--- src/rtl/sm_mult_unit_if.sv ---
// Operand/result handshake bundle for the sign-magnitude multiplier.
// The master drives bgn and ibus; the slave (multiplier) returns obus and fin.
interface sm_mult_unit_if;
   logic       bgn;
   logic [7:0] ibus;
   logic       fin;
   logic [7:0] obus;

   modport master (output bgn, output ibus, input fin, input obus);
   modport slave  (input bgn, input ibus, output fin, output obus);
endinterface

--- src/rtl/sm_mult_unit.sv ---
// Sequential 8-bit sign-magnitude fractional multiplier (add-and-shift).
// Optional macro SM_ZERO_SIGN_FIX_EN: forces a positive sign on a zero product.
module sm_mult_unit #(
   parameter int CNT_W = 3
) (
   input  logic          clk,
   input  logic          rst_b,
   sm_mult_unit_if.slave bus
);

   typedef enum logic [3:0] {
      IDLE, LDM, LDQ, TEST, ADD, SHIFT, SIGN, OUTA, OUTQ
   } state_t;

   localparam logic [CNT_W-1:0] CNT_LAST = '1;
   localparam logic [CNT_W-1:0] CNT_ONE  = 1;

   state_t           state, state_nxt;
   logic [7:0]       a_q, q_q, m_q;
   logic [CNT_W-1:0] cnt_q;
   logic             sign_bit;

   // After the loop Q[0] holds the original multiplier sign bit.
`ifdef SM_ZERO_SIGN_FIX_EN
   always_comb begin
      sign_bit = q_q[0] ^ m_q[7];
      if ({a_q[6:0], q_q[7:1]} == 14'd0)
         sign_bit = 1'b0;
   end
`else
   always_comb begin
      sign_bit = q_q[0] ^ m_q[7];
   end
`endif

   always_ff @(posedge clk or negedge rst_b) begin
      if (!rst_b)
         state <= IDLE;
      else
         state <= state_nxt;
   end

   always_comb begin
      state_nxt = state;
      case (state)
         IDLE:    if (bus.bgn) state_nxt = LDM;
         LDM:     state_nxt = LDQ;
         LDQ:     state_nxt = TEST;
         TEST: begin
            if (cnt_q == CNT_LAST)
               state_nxt = SIGN;
            else if (q_q[0])
               state_nxt = ADD;
            else
               state_nxt = SHIFT;
         end
         ADD:     state_nxt = SHIFT;
         SHIFT:   state_nxt = TEST;
         SIGN:    state_nxt = OUTA;
         OUTA:    state_nxt = OUTQ;
         OUTQ:    state_nxt = IDLE;
         default: state_nxt = IDLE;
      endcase
   end

   always_ff @(posedge clk or negedge rst_b) begin
      if (!rst_b) begin
         a_q   <= '0;
         q_q   <= '0;
         m_q   <= '0;
         cnt_q <= '0;
      end else begin
         case (state)
            LDM: begin
               m_q   <= bus.ibus;
               a_q   <= '0;
               cnt_q <= '0;
            end
            LDQ: q_q <= bus.ibus;
            ADD: a_q <= {1'b0, a_q[6:0]} + {1'b0, m_q[6:0]};
            SHIFT: begin
               a_q   <= {1'b0, a_q[7:1]};
               q_q   <= {a_q[0], q_q[7:1]};
               cnt_q <= cnt_q + CNT_ONE;
            end
            SIGN: begin
               a_q[7] <= sign_bit;
               q_q[0] <= 1'b0;
            end
            default: ;
         endcase
      end
   end

   // Result words are only visible for one cycle each; the bus idles at zero.
   always_comb begin
      bus.obus = '0;
      bus.fin  = 1'b0;
      case (state)
         OUTA: bus.obus = a_q;
         OUTQ: begin
            bus.obus = q_q;
            bus.fin  = 1'b1;
         end
         default: ;
      endcase
   end

endmodule

--- src/flat_wrapper.sv ---
// flat-port wrapper written by rule: the top's interface ports become plain ports
module sm_mult_unit_flat 
#(
   parameter int CNT_W = 3
)
  (clk, rst_b, bus_bgn, bus_ibus, bus_fin, bus_obus);
  sm_mult_unit_if bus_i ();
  input  logic clk;
  input  logic rst_b;
  input wire logic [$bits(bus_i.bgn)-1:0] bus_bgn;
  input wire logic [$bits(bus_i.ibus)-1:0] bus_ibus;
  output wire logic [$bits(bus_i.fin)-1:0] bus_fin;
  output wire logic [$bits(bus_i.obus)-1:0] bus_obus;
  assign bus_i.bgn = bus_bgn;
  assign bus_i.ibus = bus_ibus;
  assign bus_fin = bus_i.fin;
  assign bus_obus = bus_i.obus;
  sm_mult_unit #(.CNT_W(CNT_W)) u_core (.clk(clk), .rst_b(rst_b), .bus(bus_i));
endmodule
--- config.mk ---
export PLATFORM = ihp-sg13g2
export DESIGN_NAME = sm_mult_unit_flat
export DESIGN_NICKNAME = d
export VERILOG_FILES = /design/src/rtl/sm_mult_unit_if.sv /design/src/rtl/sm_mult_unit.sv /design/src/flat_wrapper.sv
export SDC_FILE = /design/constraint.sdc
export NUM_CORES = 1
export LEC_CHECK = 0
export BUFFER_PORTS_ARGS = -buffer_cell sg13g2_buf_2
export CAP_MARGIN = 20
export CORE_MARGIN = 24
export CORE_UTILIZATION = 45
export DETAILED_ROUTE_END_ITERATION = 6
export PLACE_DENSITY = 0.71
export SYNTH_ARGS = -nofsm -noshare
export SYNTH_HDL_FRONTEND = slang
export SYNTH_SLANG_ARGS = --single-unit
--- constraint.sdc ---
create_clock -name clk -period 1.5 [get_ports clk]
set_clock_uncertainty 0.15 [all_clocks]
set_input_delay 0.075 -clock clk [delete_from_list [all_inputs] [get_ports clk]]
set_output_delay 0.075 -clock clk [all_outputs]
set_load 0.005 [all_outputs]
==> flow_summary.ini <==
[outcome]
status = completed

[logic_synthesis]
ys_seq_elements = 31
syn_inst = 205
synth_fp_nets = 216
synth_cell_types = 34
netlist_area_sq_mm = 0.003337
synth.avg_cell_area_sq_um = 16.28
ys_warn_count = 1
yosysSeqAreaShare_pct = 45.52

[final_layout]
area.growth.synth_to_final_pct = 17.89
final_nets = 271
antenna_cells = 0
drive_above_1_share_pct = 17.76
num-fill-cells = 403

[timing]
report.final.hold_viol_count = 0
rsz0062_at_grt = no
worst_slack_ns = 0.09980
worst_slew_pin_slew_ns = 0.3315
drv_fanout = 0
relSlewSlack_pct = 86.78
fin_crit_sh_pct = 93.35
slew_violations = 0
final.setup.tns_ns = 0
period_needed_ns = 1.400
setup_viol = 0
fmax_ghz = 0.7142

[global_route]
track_usage_pct = 5.355
metal4_usage_pct = 0.2853
grt.metal3_usage_pct = 8.468
grt_pass1_wl_um = 10530
grt_pass1_vias = 1677
grt_use_metal2_pct = 13.25
grt_overflow_total = 0
globalRoute.busiestLayer = Metal2
grt_max_degree = 9
antenna_found_initial = 0

[setup_path]
startpoint = u_core.a_q[0]$_DFFE_PN0P_
cp_slowest_stage_delay_ns = 0.25
critPathBufInv = 1
required_ns = 1.45
rr_worst_depth = 8
cp_top_family = compound AO/OA/AOI/OAI gates
r2r_slack_ns = 0.1
critical_path_class = flip-flop to flip-flop
crit_chain = a21oi_2 -> o21ai_1 -> a221oi_1 -> buf_1 -> o21ai_1 -> nand2_2 -> a21o_2 -> nand4_1
cpMostUsedCell = o21ai_1
crit_path_start_kind = flip-flop
worst-path-max-fanout = 7
r2r_end = u_core.a_q[5]$_DFFE_PN0P_
reg2reg_from = u_core.a_q[0]$_DFFE_PN0P_
arrival_ns = 1.35
worstSetupEndpointType = flip-flop
cp_slowest_cell = dfrbpq_1

[routing]
wire_per_inst_um = 25.34
ant_nets = 0
drc = 0
vias = 1640
drt-pass1-iter-count = 4
wl_um = 6563
drt_iter0_markers = 117
vias_per_cell = 6.332

[floorplanning]
coreArea_sq_mm = 0.007145
die_h_um = 134.1
tapCellCount = 0
initial_core_util_pct = 46.70
dieWidth_um = 134.1
ios = 20
dieArea_sq_mm = 0.01799
row_count = 22

[clock_tree]
cts_buffers = 9
cts_tree = built
htree_levels = 3
clk_path_buf_depth = 2
clkSinkCount = 31
clkTransAtPathRegs_ns = 0.04
cts-root-buf = buf_4
clock_latency_ns = 0.22

[pwr]
power.density_mw_per_mm2 = 960.8
p_leak_nw = 221.5
peakVddDrop_mv = 9.713

[job]
drv_cap = 0

[worst_hold_path]
min_path_type = flip-flop to flip-flop
hold_path_end = u_core.q_q[7]$_DFFE_PN0P_
worstHoldStart = u_core.q_q[7]$_DFFE_PN0P_
hold_depth = 2

[placed_design]
dp_hpwl_um = 4865
routabilityCongestion = 0.4863
pre_cts_slack_ns = 0.1191
port-buffer-count = 19
==> how the worst max path moves through the flow <==
| stage | cells after the start | slack, ns | endpoint |
|---|---|---|---|
| final | 8 | 0.1 | u_core.a_q[5]$_DFFE_PN0P_ |
| after detailed placement | 8 | 0.12 | u_core.a_q[5]$_DFFE_PN0P_ |
| after CTS | 7 | 0.04 | bus_obus[0] |
| after global routing | 6 | 0.01 | bus_obus[0] |
| after global placement | 8 | 0.17 | u_core.a_q[5]$_DFFE_PN0P_ |
| after floorplan | 7 | 0.18 | u_core.a_q[5]$_DFFE_PN0P_ |
==> worst min-delay path, stage by stage (launching register included) <==
cell      delay [ns]
dfrbpq_1        0.19
nand2_1         0.04
o21ai_1         0.05
==> registers in the layout, indices dropped and copies added, names as in the netlist <==
signal and cells:
u_core.q_q 8, u_core.a_q 8, u_core.m_q 8, u_core.state 4, u_core.cnt_q 3
==> placed cells by master, fill, tap and decap left out, drive strengths merged <==
cell type    count
or2              4
nand2b           6
nor2b            3
and2             1
nand4            3
xnor2            5
dfrbpq          31
a22oi           18
nand3b           1
nand3           10
o21ai           17
mux2            22
a221oi           2
nor4             1
buf             49
nor2            17
dlygate4sd3     10
or3              2
xor2             2
a21oi            7
and3             1
a21o             2
inv             20
nand2           17
nor3             8
==> layer usage <==
layer / share of wire (%) / wire, um
Metal2: 52 / 3441
Metal3: 45 / 2953
Metal5: 0 / 0
Metal4: 2.6 / 168
==> synth_stat cells <==
cell type  count  area [sq um]
nand3b_1       1         12.70
mux2_1        21         381.0
nand2_1       16         116.1
nor2b_1        3         27.22
buf_2          4         36.29
inv_8          1         18.14
xor2_1         2         29.03
buf_4          1         14.52
nand3_1       10         90.72
and3_1         1         12.70
or2_2          1         10.89
a22oi_1       18         195.3
dfrbpq_1      31          1519
a21oi_2        1         14.52
buf_1          1         7.258
o21ai_1       17         154.2
nor2_1        16         116.1
a21oi_1        6         54.43
a21o_1         1         12.70
nor2_2         1         10.89
nor3_2         2         32.66
nor3_1         6         54.43
a221oi_1       2         29.03
nor4_2         1         21.77
or2_1          3         27.22
a21o_2         1         14.52
nand2b_1       6         54.43
or3_1          2         25.40
nand4_1        3         32.66
mux2_2         1         19.96
xnor2_1        5         72.58
and2_1         1         9.072
nand2_2        1         10.89
inv_1         18         97.98
==> layout make-up <==
class                   instances  area (sq um)  area share [%]
flip-flops and latches         31          1522           38.70
inverters                      19         117.9           2.998
repair buffers                 50         509.8           12.96
clock buffers                   9         130.6           3.321
clock inverters                 1         5.443          0.1384
multi-input cells             149          1647           41.88
==> timing repair <==
item	4_1_cts	5_1_grt
setup endpoints to repair	1	8
setup buffers	1	0
endpoints found under the hold margin	16	0
pin swaps	1	0
hold buffers	10	0
gates resized for setup	0	5
==> logic make-up (layout without fill, tap and decap cells) <==
group           count (synthesis)  count (layout)  synth area share [%]
flops                          31              31                 45.52
xor+xnor                        7               7                 3.046
compound gates                 46              46                 14.23
mux                            22              22                 12.02
buf+inv                        25              79                 5.221
simple gates                   74              74                 19.96
==> stage by stage <==
| stage | instances | instance area (sq um) | hold WS (ns) | utilization, % | power, mW |
|---|---|---|---|---|---|
| after floorplan | 205 | 3337 | 0.02057 | - | 2.935 |
| after global placement | 238 | 3616 | 0.1179 | 50.61 | 3.290 |
| after detailed placement | 238 | 3616 | 0.1142 | 50.61 | 3.327 |
| after CTS | 259 | 3923 | 0.1656 | 54.90 | 3.765 |
| after global routing | 259 | 3934 | 0.1744 | 55.05 | 4.017 |
| final | 259 | 3934 | 0.1643 | 55.05 | 3.779 |
==> power by group <==
group          switching (mW)  total, mW  internal (mW)
logic                   0.672       1.35          0.677
clock network           0.201      0.422          0.221
registers               0.317       2.01           1.69
total                    1.19       3.78           2.59
(Power assumes the default switching activity.)
